**src/rtl/fifo_pkg.sv**
```systemverilog
// Shared helpers for the RAM-backed FIFO: wrap-aware pointer increment and count width.
// Pure functions, no latency and no flow control of their own.
package fifo_pkg;

  // Pointers wrap explicitly from depth-1 to 0 so non-power-of-two depths use every entry.
  function automatic int ptr_inc(input int ptr, input int depth);
    return (ptr == depth - 1) ? 0 : ptr + 1;
  endfunction

  function automatic int cnt_width(input int depth);
    return $clog2(depth + 1);
  endfunction

endpackage

```
**src/rtl/fifo_ram_sync_mem.sv**
```systemverilog
// FIFO storage: one synchronous write port, read port combinational or registered (FIFO_RAM_SYNC_REG_OUT_EN).
// Read latency 0 (combinational) or 1 edge (registered, rd_en gated); no flow control of its own.
module fifo_ram_sync_mem #(
  parameter int Depth = 16,
  parameter int Width = 32
) (
  input  logic                     clk,
  input  logic                     wr_en,
  input  logic [$clog2(Depth)-1:0] wr_addr,
  input  logic [Width-1:0]         wr_dat,
`ifdef FIFO_RAM_SYNC_REG_OUT_EN
  input  logic                     rd_en,
`endif
  input  logic [$clog2(Depth)-1:0] rd_addr,
  output logic [Width-1:0]         rd_dat
);

  logic [Width-1:0] mem_q [Depth];

  always_ff @(posedge clk) begin
    if (wr_en) begin
      mem_q[wr_addr] <= wr_dat;
    end
  end

`ifdef FIFO_RAM_SYNC_REG_OUT_EN
  logic [Width-1:0] rd_dat_d;
  logic [Width-1:0] rd_dat_q;

  always_comb begin
    rd_dat_d = rd_dat_q;
    if (rd_en) begin
      rd_dat_d = mem_q[rd_addr];
    end
  end

  // Data register is left unreset so it maps onto the block-RAM output register.
  always_ff @(posedge clk) begin
    rd_dat_q <= rd_dat_d;
  end

  assign rd_dat = rd_dat_q;
`else
  assign rd_dat = mem_q[rd_addr];
`endif

endmodule

```
**src/rtl/fifo_ram_sync_flex.sv**
```systemverilog
// Any-depth synchronous valid/ready FIFO with count, almost flags and flush; FIFO_RAM_SYNC_REG_OUT_EN adds a prefetch register.
// Write-to-read latency 1 cycle (2 with prefetch); write_ready drops only at count == Depth, read_valid only when empty.
module fifo_ram_sync_flex
  import fifo_pkg::*;
#(
  parameter int Depth     = 16,
  parameter int Width     = 32,
  parameter int AFullThr  = Depth - 1,
  parameter int AEmptyThr = 1
) (
  input  logic                          clk,
  input  logic                          rstn,
  input  logic                          flush,
  input  logic                          write_valid,
  input  logic [Width-1:0]              write_data,
  output logic                          write_ready,
  output logic                          read_valid,
  output logic [Width-1:0]              read_data,
  input  logic                          read_ready,
  output logic [cnt_width(Depth)-1:0]   count,
  output logic                          almost_full,
  output logic                          almost_empty
);

  localparam int PtrW = $clog2(Depth);
  localparam int CntW = cnt_width(Depth);
  localparam logic [CntW-1:0] CntFull = CntW'(Depth);
  localparam logic [CntW-1:0] AFull   = CntW'(AFullThr);
  localparam logic [CntW-1:0] AEmpty  = CntW'(AEmptyThr);

  if (Depth < 2) begin : g_bad_depth
    $error("fifo_ram_sync_flex: Depth must be >= 2");
  end
  if (AFullThr > Depth) begin : g_bad_afull
    $error("fifo_ram_sync_flex: AFullThr must be <= Depth");
  end
  if (AEmptyThr >= Depth) begin : g_bad_aempty
    $error("fifo_ram_sync_flex: AEmptyThr must be < Depth");
  end

  logic [PtrW-1:0] wr_ptr_d, wr_ptr_q;
  logic [PtrW-1:0] rd_ptr_d, rd_ptr_q;
  logic [CntW-1:0] count_d, count_q;
  logic            wr_fire, rd_fire;

`ifdef FIFO_RAM_SYNC_REG_OUT_EN
  logic            out_vld_d, out_vld_q;
  logic            ram_ld;
  logic [CntW-1:0] ram_cnt;

  // count covers the output register too, so the RAM holds count minus that entry.
  assign ram_cnt    = count_q - CntW'(out_vld_q);
  assign read_valid = out_vld_q;
`else
  assign read_valid = (count_q != '0);
`endif

  assign write_ready  = (count_q != CntFull);
  assign wr_fire      = write_valid && write_ready;
  assign rd_fire      = read_valid && read_ready;
  assign count        = count_q;
  assign almost_full  = (count_q >= AFull);
  assign almost_empty = (count_q <= AEmpty);

  always_comb begin
    wr_ptr_d = wr_ptr_q;
    rd_ptr_d = rd_ptr_q;
    count_d  = count_q;
`ifdef FIFO_RAM_SYNC_REG_OUT_EN
    out_vld_d = out_vld_q;
    ram_ld    = 1'b0;
`endif
    if (flush) begin
      wr_ptr_d = '0;
      rd_ptr_d = '0;
      count_d  = '0;
`ifdef FIFO_RAM_SYNC_REG_OUT_EN
      out_vld_d = 1'b0;
`endif
    end else begin
      if (wr_fire) begin
        wr_ptr_d = PtrW'(ptr_inc(int'(wr_ptr_q), Depth));
      end
`ifdef FIFO_RAM_SYNC_REG_OUT_EN
      // Refill the output register whenever it is empty or being consumed this edge.
      ram_ld = (ram_cnt != '0) && (!out_vld_q || rd_fire);
      if (ram_ld) begin
        rd_ptr_d  = PtrW'(ptr_inc(int'(rd_ptr_q), Depth));
        out_vld_d = 1'b1;
      end else if (rd_fire) begin
        out_vld_d = 1'b0;
      end
`else
      if (rd_fire) begin
        rd_ptr_d = PtrW'(ptr_inc(int'(rd_ptr_q), Depth));
      end
`endif
      if (wr_fire && !rd_fire) begin
        count_d = count_q + CntW'(1);
      end else if (rd_fire && !wr_fire) begin
        count_d = count_q - CntW'(1);
      end
    end
  end

  always_ff @(posedge clk or negedge rstn) begin
    if (!rstn) begin
      wr_ptr_q <= '0;
      rd_ptr_q <= '0;
      count_q  <= '0;
`ifdef FIFO_RAM_SYNC_REG_OUT_EN
      out_vld_q <= 1'b0;
`endif
    end else begin
      wr_ptr_q <= wr_ptr_d;
      rd_ptr_q <= rd_ptr_d;
      count_q  <= count_d;
`ifdef FIFO_RAM_SYNC_REG_OUT_EN
      out_vld_q <= out_vld_d;
`endif
    end
  end

  fifo_ram_sync_mem #(
    .Depth (Depth),
    .Width (Width)
  ) u_mem (
    .clk     (clk),
    .wr_en   (wr_fire && !flush),
    .wr_addr (wr_ptr_q),
    .wr_dat  (write_data),
`ifdef FIFO_RAM_SYNC_REG_OUT_EN
    .rd_en   (ram_ld),
`endif
    .rd_addr (rd_ptr_q),
    .rd_dat  (read_data)
  );

endmodule

```
**config.mk**
```make
export PLATFORM = asap7
export DESIGN_NAME = fifo_ram_sync_flex
export DESIGN_NICKNAME = d
export VERILOG_FILES = /design/src/rtl/fifo_pkg.sv /design/src/rtl/fifo_ram_sync_mem.sv /design/src/rtl/fifo_ram_sync_flex.sv
export SDC_FILE = /design/constraint.sdc
export NUM_CORES = 1
export LEC_CHECK = 0
export ABC_AREA = 1
export BUFFER_PORTS_ARGS = -buffer_cell BUFx4_ASAP7_75t_R
export CAP_MARGIN = 20
export CORE_MARGIN = 1.2
export CORE_UTILIZATION = 30
export CORNER = BC
export CTS_BUF_LIST = BUFx4_ASAP7_75t_R BUFx8_ASAP7_75t_R
export DETAILED_ROUTE_END_ITERATION = 10
export MAX_ROUTING_LAYER = M5
export SLEW_MARGIN = 40
export SYNTH_ARGS = -nofsm -noshare
export SYNTH_HDL_FRONTEND = slang
export SYNTH_HIERARCHICAL = 1
export SYNTH_MINIMUM_KEEP_SIZE = 0
export SYNTH_SLANG_ARGS = --single-unit
export TNS_END_PERCENT = 10
```
**constraint.sdc**
```tcl
# times in ps, capacitances in fF
create_clock -name clk -period 270 [get_ports clk]
set_clock_uncertainty 20 [all_clocks]
set_input_delay 40.5 -clock clk [delete_from_list [all_inputs] [get_ports clk]]
set_output_delay 40.5 -clock clk [all_outputs]
set_load 3 [all_outputs]
```
==> flow_metrics.py, run 1 <==
metrics = {
    "routing": {
        "m3WireLength_mm": 4.077,
        "initialDrtViolationCount": 281,
        "detail_route.wirelength_mm": 8.732,
        "route.layer.m2.wl_mm": 4.011,
        "m4_length_um": 480,
        "drtPass1Iterations": 4,
        "post_drt_via_cell_ratio": 7.370,
        "route.vias.total": 25210,
        "drc": 0,
        "detail-route-antenna-nets": 0,
        "drt-wirelength-per-cell_um": 2.552,
    },
    "timing": {
        "maxClockFrequency_mhz": 2953,
        "final-max-slew-violation-count": 0,
        "setup-violations-final": 42,
        "finalHoldViolations": 0,
        "maxSlewHeadroom_pct": 64.04,
        "worstMarginPinSlew_ps": 115.1,
        "layout_min_cycle_time_ps": 338.7,
        "unrepaired_setup_endpoints_after_global_routing": "yes",
        "hold-worst-slack_ps": 7.225,
        "setup_ws_ps": -68.66,
        "min_period_over_period_pct": 125.4,
    },
    "worst_hold_path": {
        "whs_path_depth": 5,
        "hold_path.class": "primary input to flip-flop",
        "min_from": "write_data[12]",
        "whs_endpoint": "u_mem/mem_q[5][12]",
    },
    "cells_and_area": {
        "flow.area_growth_from_synthesis_pct": 12.19,
        "multi_input_gate_area_um2": 201.8,
        "final_core_util_pct": 33.87,
        "layout.filler_cells": 5785,
        "antenna_cells_inserted": 0,
        "final_common_cell": "NAND2x1",
        "final_cell_mix": "NAND2x1 (723), DFFHQNx1 (512), OA21x2 (470)",
        "finish.net_count": 3082,
        "regArea_um2": 154.2,
        "final_layout_size_suffix_gt1_share_pct": 33.49,
    },
    "yosys": {
        "synth_adder_area_share_pct": 0,
        "netlist_instances": 2879,
        "post_synth.cell_area_avg_um2": 0.1316,
        "yosys.area_share.xor_xnor_pct": 0.3386,
        "synthDistinctLibCells": 32,
        "synth-seq-cells": 525,
        "yosys_warnings": 33,
        "synth_comb_area_leader": "compound AO/OA/AOI/OAI gates",
        "post_synth_instance_area_um2": 378.9,
        "ys_seq_area_share_pct": 40.71,
        "synth-simple-area-share_pct": 22.40,
        "compound_gate_fraction_of_synth_area_pct": 30.25,
    },
    "floorplanning": {
        "die_width_um": 37.94,
        "dieHeight_um": 37.94,
        "core_area_um2": 1255,
        "floorplan.initialDensity_pct": 30.19,
        "ios": 78,
        "fp-row-count": 131,
        "die-area_um2": 1439,
    },
    "run": {
        "maxCapViolCount": 0,
    },
    "outcome": {
        "failed_checks": "negative setup slack",
        "run_status": "complete, but fails checks",
    },
    "clocking": {
        "tritoncts.num_buffers": 60,
        "cts.sink_count": 525,
        "htree_levels": 2,
        "cts_buffer_depth": 3,
        "tritoncts": "built",
        "cts.root.buffer_cell": "BUFx8",
        "clk_pin_slew_ps": 12,
        "insertion_delay_ps": 71,
    },
    "power": {
        "ir_drop_v": 0.007358,
        "p_leak_nw": 306.8,
        "p_per_area_nw_per_um2": 24390,
    },
    "global_routing": {
        "grt_pass1_vias": 22700,
        "grt_use_total_pct": 9.317,
        "maximum_number_of_pins_on_one_net_before_global_route_repair": 35,
        "grt_first_pass_wirelength_mm": 13.11,
        "overflow": 0,
    },
    "worst_setup_path": {
        "setup.worst_path.end_class": "primary output",
        "timing.reg2reg.setup_slack_ps": -3,
        "worstReg2RegStart": "count[0]",
        "crit_required_ps": 210,
        "worst_r2r_endpoint": "u_mem/mem_q[10][10]",
        "worst-r2r-cell-count": 10,
        "timing.critical_path.from_type": "flip-flop",
        "timing.setup.critical_path_class": "flip-flop to primary output",
        "crit_path_max_fanout": 14,
        "critPathLaunch": "rd_ptr_q[0]",
        "worstPathArrival_ps": 278,
    },
    "placement": {
        "detailedPlacementHpwl_mm": 5.563,
        "gp_routability_congestion": 0.5846,
        "dp_worst_setup_slack_ps": 0.8791,
        "placement.io_buffers": 77,
    },
}
==> flip-flops by register name (all words and copies together) (netlist names) <==
name	cells
wr_ptr_q	4
rd_ptr_q	4
u_mem/mem_q	512
count	5
==> metal layers <==
metal	global-route usage, %	part of all wire [%]	vias to the layer above
M7	-	0	-
M6	-	0	0
M5	1.169	1.9	0
M4	1.104	5.5	138
M3	14.01	47	882
M2	18.53	46	14400
M1	-	-	9796
==> report_power, final <==
part | switching [W] | total, W | internal [W]
clock network | 0.00109 | 0.00256 | 0.00147
registers | 0.000303 | 0.00392 | 0.00361
logic | 0.00209 | 0.00389 | 0.00180
==> repair_timing <==
item	in CTS	in global routing
hold buffers	87	0
endpoints found under the hold margin	538	0
endpoints found under the setup margin	34	153
pin swaps	9	8
gates cloned	0	4
gates resized for setup	30	42
setup buffers	3	10
==> logic make-up after synthesis <==
family	Yosys count
AO/OA/AOI/OAI	1069
AND/OR/NAND/NOR	952
flip-flops	525
buffers and inverters	324
XOR/XNOR	8
other	1
==> how the worst max path moves through the flow <==
stage | end | slack [ps]
floorplan | u_mem/mem_q[0][10] | -8
global placement | u_mem/mem_q[10][14] | 0.2
detailed placement | u_mem/mem_q[10][10] | 0.9
CTS | read_data[22] | -73
global route | read_data[24] | -84
finish | read_data[29] | -69
==> layout make-up <==
class                      instances  share of cell area, %
multi-input combinational       2029                  47.49
sequential                       525                  36.28
timing repair buffer             336                  9.117
clock buffer                     103                  3.708
tap                              328                  2.250
inverter                          80                 0.9158
tie                               13                 0.1338
clock inverter                     7                 0.1063
==> cells in the mapped netlist (all sizes together) <==
cell	instances	area, µm²
NOR2	92	8.223
DFFASRHQN	13	4.928
AND3	41	3.703
NAND2	752	66.72
OAI21	129	15.05
DFFHQN	512	149.3
OR2	1	0.08748
NAND3	4	0.6415
OR4	1	0.1021
OA21	470	47.97
BUF	244	20.15
XOR2	7	1.123
AO21	111	9.710
OR3	1	0.08748
INV	80	3.674
XNOR2	1	0.1604
AO22	2	0.2624
AOI21	357	41.64
TIEHI	1	0.04374
AND2	60	5.307
==> critical path: stages (launching register included) <==
cell	delay (ps)
DFFASRHQNx1	50
INVx3	18
INVx8	16
BUFx24	29
AOI21x1	14
AOI21x1	9
AOI21x1	12
NAND2x1	9
NAND2x1	12
BUFx4	21
==> through the flow <==
stage | instance area [µm²] | std cells | setup TNS [ps] | total power [W]
2_1_floorplan | 381.7 | 2891 | -2149 | 0.006935
3_3_place_gp | 396.9 | 3207 | 0 | 0.007714
3_5_place_dp | 396.9 | 3207 | 0 | 0.007712
4_1_cts | 421.3 | 3407 | -2212 | 0.01032
5_1_grt | 425.1 | 3421 | -2716 | 0.01071
6_report | 425.1 | 3421 | -2054 | 0.01037
(Power assumes the default switching activity.)
==> inputs of run 2 (changes only) <==
--- a/config.mk
+++ b/config.mk
@@ -8,6 +8,7 @@
 export ABC_AREA = 1
 export BUFFER_PORTS_ARGS = -buffer_cell BUFx4_ASAP7_75t_R
 export CAP_MARGIN = 20
+export CORE_ASPECT_RATIO = 2
 export CORE_MARGIN = 1.2
 export CORE_UTILIZATION = 30
 export CORNER = BC
==> run 2 against run 1 <==
  * The flow still finishes with violations (negative setup slack)
  * Routed wire length grew 6.4%
  * Global-route usage grew 0.55 points
  * Flip-flop and latch count is the same
  * Combinational power grew 3%
  * Sequential power is essentially flat
  * Design area grew 0.91%
  * Count of clock-buffer cells in the layout shrank 13
  * Critical path type unchanged
  * Highest routed layer unchanged
==> flow_metrics.py, run 2 (same netlist as run 1, synthesis figures left out) <==
metrics = {
    "floorplanning": {
        "dieHeight_um": 52.66,
        "die_width_um": 27.53,
        "floorplan.initialDensity_pct": 30.27,
        "fp-row-count": 185,
        "core_area_um2": 1252,
        "ios": 78,
        "die-area_um2": 1450,
    },
    "routing": {
        "drc": 0,
        "m3WireLength_mm": 5.262,
        "post_drt_via_cell_ratio": 7.208,
        "detail_route.wirelength_mm": 9.287,
        "route.layer.m2.wl_mm": 3.485,
        "m4_length_um": 361,
        "drtPass1Iterations": 4,
        "detail-route-antenna-nets": 0,
        "route.vias.total": 25200,
        "initialDrtViolationCount": 342,
        "drt-wirelength-per-cell_um": 2.656,
    },
    "clocking": {
        "htree_levels": 2,
        "insertion_delay_ps": 69,
        "clk_pin_slew_ps": 13,
        "cts.root.buffer_cell": "BUFx8",
        "tritoncts.num_buffers": 52,
        "tritoncts": "built",
        "cts_buffer_depth": 3,
        "cts.sink_count": 525,
    },
    "cells_and_area": {
        "flip_flop_count_of_the_largest_register_all_copies_and_words_added": 512,
        "finish.net_count": 3124,
        "final_cell_mix": "NAND2x1 (729), DFFHQNx1 (512), OA21x2 (470)",
        "layout.cells.non_filler": 3496,
        "final_layout_size_suffix_gt1_share_pct": 33.88,
        "antenna_cells_inserted": 0,
        "fin_area_um2": 428.9,
        "top_register": "u_mem/mem_q",
        "final_common_cell": "NAND2x1",
        "flow.area_growth_from_synthesis_pct": 13.21,
    },
    "global_routing": {
        "grt_use_m2_pct": 15.83,
        "use_m3_pct": 18.22,
        "grt_first_pass_wirelength_mm": 13.84,
        "globalRoute.busiestLayer": "M3",
        "global_route.usage.m4_pct": 0.8105,
        "maximum_number_of_pins_on_one_net_before_global_route_repair": 33,
        "grt_pass1_vias": 23340,
        "grt_use_total_pct": 9.865,
        "overflow": 0,
    },
    "placement": {
        "placement.io_buffers": 77,
        "detailedPlacementHpwl_mm": 6.382,
        "dp_worst_setup_slack_ps": -3.161,
        "gp_routability_congestion": 0.5902,
        "postPlaceCellArea_um2": 402.1,
        "placed_instances": 3296,
    },
    "worst_setup_path": {
        "timing.setup.critical_path_class": "flip-flop to primary output",
        "timing.critical_path.from_type": "flip-flop",
        "setup.worst_path.end_class": "primary output",
        "worstPathArrival_ps": 285,
        "crit_path_max_fanout": 18,
        "crit_required_ps": 210,
    },
    "worst_hold_path": {
        "hold_path.class": "primary input to flip-flop",
    },
    "timing": {
        "layout_min_cycle_time_ps": 345.7,
        "min_period_over_period_pct": 128.0,
        "worstMarginPinSlew_ps": 85.51,
        "finalHoldViolations": 0,
        "final-max-slew-violation-count": 0,
        "maxClockFrequency_mhz": 2893,
        "setup_ws_ps": -75.68,
        "setup-violations-final": 81,
        "hold-worst-slack_ps": 7.863,
        "maxSlewHeadroom_pct": 73.28,
        "unrepaired_setup_endpoints_after_global_routing": "yes",
    },
    "power": {
        "p_leak_nw": 312.2,
        "p_per_area_nw_per_um2": 23930,
        "ir_drop_v": 0.005425,
    },
    "outcome": {
        "failed_checks": "negative setup slack",
        "run_status": "complete, but fails checks",
    },
    "run": {
        "maxCapViolCount": 0,
    },
}
==> run 2: cell count changes in the layout (fill, tap and decap cells not counted), sizes merged <==
cell / delta
BUF: +37
INV: -4
==> run 2: what timing repair did <==
item / in CTS / in global routing
pin swaps: 5 / 17
hold buffers: 90 / 0
resized for setup: 40 / 44
gates cloned: 1 / 2
hold endpoints to repair: 535 / 0
setup buffers: 4 / 10
endpoints found under the setup margin: 42 / 257
==> run 2: report_power, final <==
part / internal [W] / switching, W / leakage [nW]
Clock: 0.00131 / 0.00104 / 12.0
Combinational: 0.00188 / 0.00212 / 232
Sequential: 0.00361 / 0.000304 / 68.5
Total: 0.00679 / 0.00347 / 312
==> run 2: metal layers <==
| layer | vias up | part of all wire, % |
|---|---|---|
| M1 | 9871 | - |
| M2 | 14470 | 38 |
| M3 | 751 | 57 |
| M4 | 112 | 3.9 |
| M5 | 0 | 1.9 |
| M6 | 0 | 0 |
| M7 | - | 0 |
==> run 2: per-stage QoR <==
stage	utilization, %	total power, W	setup TNS [ps]
3_3_place_gp	32.12	0.007811	-11.73
3_5_place_dp	32.12	0.007819	-41.53
2_1_floorplan	-	0.006935	-2149
5_1_grt	34.27	0.01059	-3348
4_1_cts	33.99	0.01024	-2320
6_report	34.27	0.01026	-2269
==> run 2: final timing paths <==
kind | startpoint | endpoint | slack (ps) | cells after the start
max in group asynchronous | rstn | count[3] | 199 | 6
setup / recovery | rd_ptr_q[1] | read_data[18] | -76 | 10
hold / removal | write_data[31] | u_mem/mem_q[4][31] | 8 | 5
hold reg to reg | u_mem/mem_q[14][25] | u_mem/mem_q[14][25] | 24 | 2
min in group asynchronous | rstn | count[0] | 16 | 6
setup reg to reg | count[2] | u_mem/mem_q[10][19] | -9 | 10
==> run 2: area by class of cell <==
cell class,instances,area [µm²]
tap,370,10.79
timing repair buffer,386,44.00
sequential,525,154.2
inverter,80,3.893
fill,5844,822.6
clock buffer,90,14.00
multi-input combinational,2029,201.2
clock inverter,3,0.2041
tie,13,0.5686
==> run 2: worst max-delay path, cell delays in order, from the launching register on <==
cell	delay, ps
DFFASRHQNx1	48
INVx3	18
INVx5	13
BUFx6f	17
BUFx6f	18
AOI21x1	18
AOI21x1	10
AOI21x1	12
NAND2x1	10
NAND2x1	9
BUFx4	21
==> inputs of run 3 (changes only) <==
--- a/config.mk
+++ b/config.mk
@@ -10,11 +10,12 @@
 export CAP_MARGIN = 20
 export CORE_ASPECT_RATIO = 2
 export CORE_MARGIN = 1.2
-export CORE_UTILIZATION = 30
+export CORE_UTILIZATION = 35
 export CORNER = BC
 export CTS_BUF_LIST = BUFx4_ASAP7_75t_R BUFx8_ASAP7_75t_R
 export DETAILED_ROUTE_END_ITERATION = 10
 export MAX_ROUTING_LAYER = M5
+export SETUP_SLACK_MARGIN = 10.0
 export SLEW_MARGIN = 40
 export SYNTH_ARGS = -nofsm -noshare
 export SYNTH_HDL_FRONTEND = slang
==> run 3 against run 2 <==
  * The run still ends with negative setup slack unresolved
  * Largest cell class unchanged
  * Final cell count grew 0.11%
  * Total power grew 0.86%
  * Critical endpoint is now read_data[24]
  * Via count grew 2.3%
  * Hold slack is essentially flat
  * Critical path depth is the same
  * First-iteration DRC count grew 2.9%
  * Routed wire length grew 3.0%
  * Design area grew 2.3%
  * Clock power is essentially flat
  * Global-route usage grew 1.6 points
  * Critical path type unchanged
  * Count of clock-buffer cells in the layout shrank 7
  * Register-to-register slack gained 3 ps
==> flow_metrics.py, run 3 (same netlist as run 1, synthesis figures left out) <==
metrics = {
    "cells_and_area": {
        "final_core_util_pct": 40.94,
        "final_common_cell": "NAND2x1",
        "flow.area_growth_from_synthesis_pct": 15.85,
        "top_register": "u_mem/mem_q",
        "final_cell_mix": "NAND2x1 (654), DFFHQNx1 (512), OA21x2 (470)",
        "flip_flop_count_of_the_largest_register_all_copies_and_words_added": 512,
        "final_layout_size_suffix_gt1_share_pct": 36.99,
        "finish.net_count": 3151,
        "fin_area_um2": 438.9,
        "antenna_cells_inserted": 0,
    },
    "worst_setup_path": {
        "crit_required_ps": 210,
        "setup.worst_path.end_class": "primary output",
        "timing.setup.critical_path_class": "flip-flop to primary output",
        "critical-path-top-delay-family": "buffers and inverters",
        "worstPathArrival_ps": 283,
        "worstReg2RegStart": "count[2]",
        "critical_path.max_stage_delay_ps": 51,
        "critical_path.cell_chain": "INVx4 > BUFx6f > BUFx12f > BUFx6f > AOI21x1 > AOI21x1 > OAI21x1 > NAND2x1 > NAND2x1 > BUFx4",
        "critPathLaunch": "rd_ptr_q[1]",
        "crit_path_max_fanout": 13,
        "timing.critical_path.from_type": "flip-flop",
        "worst_path_max_delay_cell": "DFFASRHQNx1",
        "path_buf_inv": 5,
    },
    "floorplanning": {
        "core_area_um2": 1072,
        "fp-row-count": 171,
        "die_width_um": 25.66,
        "ios": 78,
        "dieHeight_um": 48.93,
        "die-area_um2": 1256,
        "floorplan.initialDensity_pct": 35.34,
    },
    "routing": {
        "route.vias.total": 25780,
        "detail-route-antenna-nets": 0,
        "post_drt_via_cell_ratio": 7.367,
        "drt-wirelength-per-cell_um": 2.733,
        "initialDrtViolationCount": 352,
        "drc": 0,
        "route.layer.m2.wl_mm": 3.546,
        "drtPass1Iterations": 4,
        "m3WireLength_mm": 5.370,
        "m4_length_um": 471,
        "detail_route.wirelength_mm": 9.567,
    },
    "timing": {
        "layout_min_cycle_time_ps": 343.8,
        "hold-worst-slack_ps": 7.825,
        "unrepaired_setup_endpoints_after_global_routing": "yes",
        "setup-violations-final": 52,
        "maxSlewHeadroom_pct": 72.79,
        "finalHoldViolations": 0,
        "final-max-slew-violation-count": 0,
        "setup_ws_ps": -73.81,
        "finalSetupTns_ps": -2162,
        "maxClockFrequency_mhz": 2909,
        "min_period_over_period_pct": 127.3,
        "worstMarginPinSlew_ps": 87.06,
    },
    "global_routing": {
        "grt_use_total_pct": 11.44,
        "grt_pass1_vias": 23840,
        "overflow": 0,
        "grt_first_pass_wirelength_mm": 14.00,
        "maximum_number_of_pins_on_one_net_before_global_route_repair": 45,
    },
    "clocking": {
        "cts_buffer_depth": 3,
        "cts.root.buffer_cell": "BUFx8",
        "tritoncts": "built",
        "tritoncts.num_buffers": 53,
        "cts.sink_count": 525,
        "htree_levels": 2,
        "clk_pin_slew_ps": 13,
        "insertion_delay_ps": 71,
    },
    "outcome": {
        "failed_checks": "negative setup slack",
        "run_status": "complete, but fails checks",
    },
    "worst_hold_path": {
        "hold_path.class": "primary input to flip-flop",
        "min_from": "write_data[13]",
    },
    "placement": {
        "placement.io_buffers": 77,
        "dp_worst_setup_slack_ps": -2.305,
        "detailedPlacementHpwl_mm": 6.312,
        "postPlaceCellArea_um2": 400.3,
        "gp_routability_congestion": 0.6096,
    },
    "power": {
        "p_per_area_nw_per_um2": 23580,
        "p_leak_nw": 331.6,
        "ir_drop_v": 0.005911,
    },
    "run": {
        "maxCapViolCount": 0,
    },
}
-- run 3: changes by cell type in the layout (fill, tap and decap cells not counted), sizes merged --
cell,delta
INV,+14
BUF,+18
-- run 3: cell type report --
cell class | instances | area (µm²)
repair buffers | 411 | 49.82
clock inverters | 16 | 0.9623
repair inverters | 1 | 0.1458
flip-flops and latches | 525 | 154.2
well taps | 342 | 9.973
clock buffers | 83 | 13.50
tie cells | 13 | 0.5686
multi-input cells | 2029 | 205.7
inverters | 80 | 3.980
fillers | 5035 | 633.2
-- run 3: repair_timing --
action / in CTS / in global routing
pin swaps: 26 / 101
setup buffers: 4 / 33
cloned: 1 / 17
endpoints found under the setup margin: 115 / 357
hold endpoints to repair: 537 / 0
resized for setup: 68 / 167
hold buffers: 90 / 0
-- run 3: through the flow --
step | power [W] | cells
after CTS | 0.01011 | 3451
after global routing | 0.01066 | 3500
final | 0.01035 | 3500
after global placement | 0.007706 | 3257
after detailed placement | 0.007727 | 3257
after floorplan | 0.006935 | 2891
-- run 3: tightest hold or removal path, stage by stage --
cell and delay (ps):
BUFx2 10, BUFx2 12, BUFx4 19, AND3x1 12, AO21x1 13
-- run 3: final timing paths --
check / endpoint / slack, ps / cells past startpoint
worst min-delay path: u_mem/mem_q[5][13] / 8 / 5
max in group asynchronous: rd_ptr_q[0] / 198 / 6
worst max-delay path: read_data[24] / -74 / 10
worst max register to register: u_mem/mem_q[14][30] / -6 / 10
worst min register to register: u_mem/mem_q[10][29] / 24 / 2
min in group asynchronous: count[1] / 16 / 6
-- run 3: metal layers --
metal  share of wire (%)  track usage (%)  vias up
M3                    56            20.82      897
M2                    37            18.65    14830
M5                   1.9            1.463        0
M1                     -                -     9930
M4                   4.9            1.022      125
M7                     0                -        -
M6                     0                -        0
-- run 3: where the power goes --
part	internal (W)	switching [W]	total, W
clock	0.00129	0.00107	0.00236
sequential	0.00361	0.000324	0.00393
combinational	0.00190	0.00215	0.00406
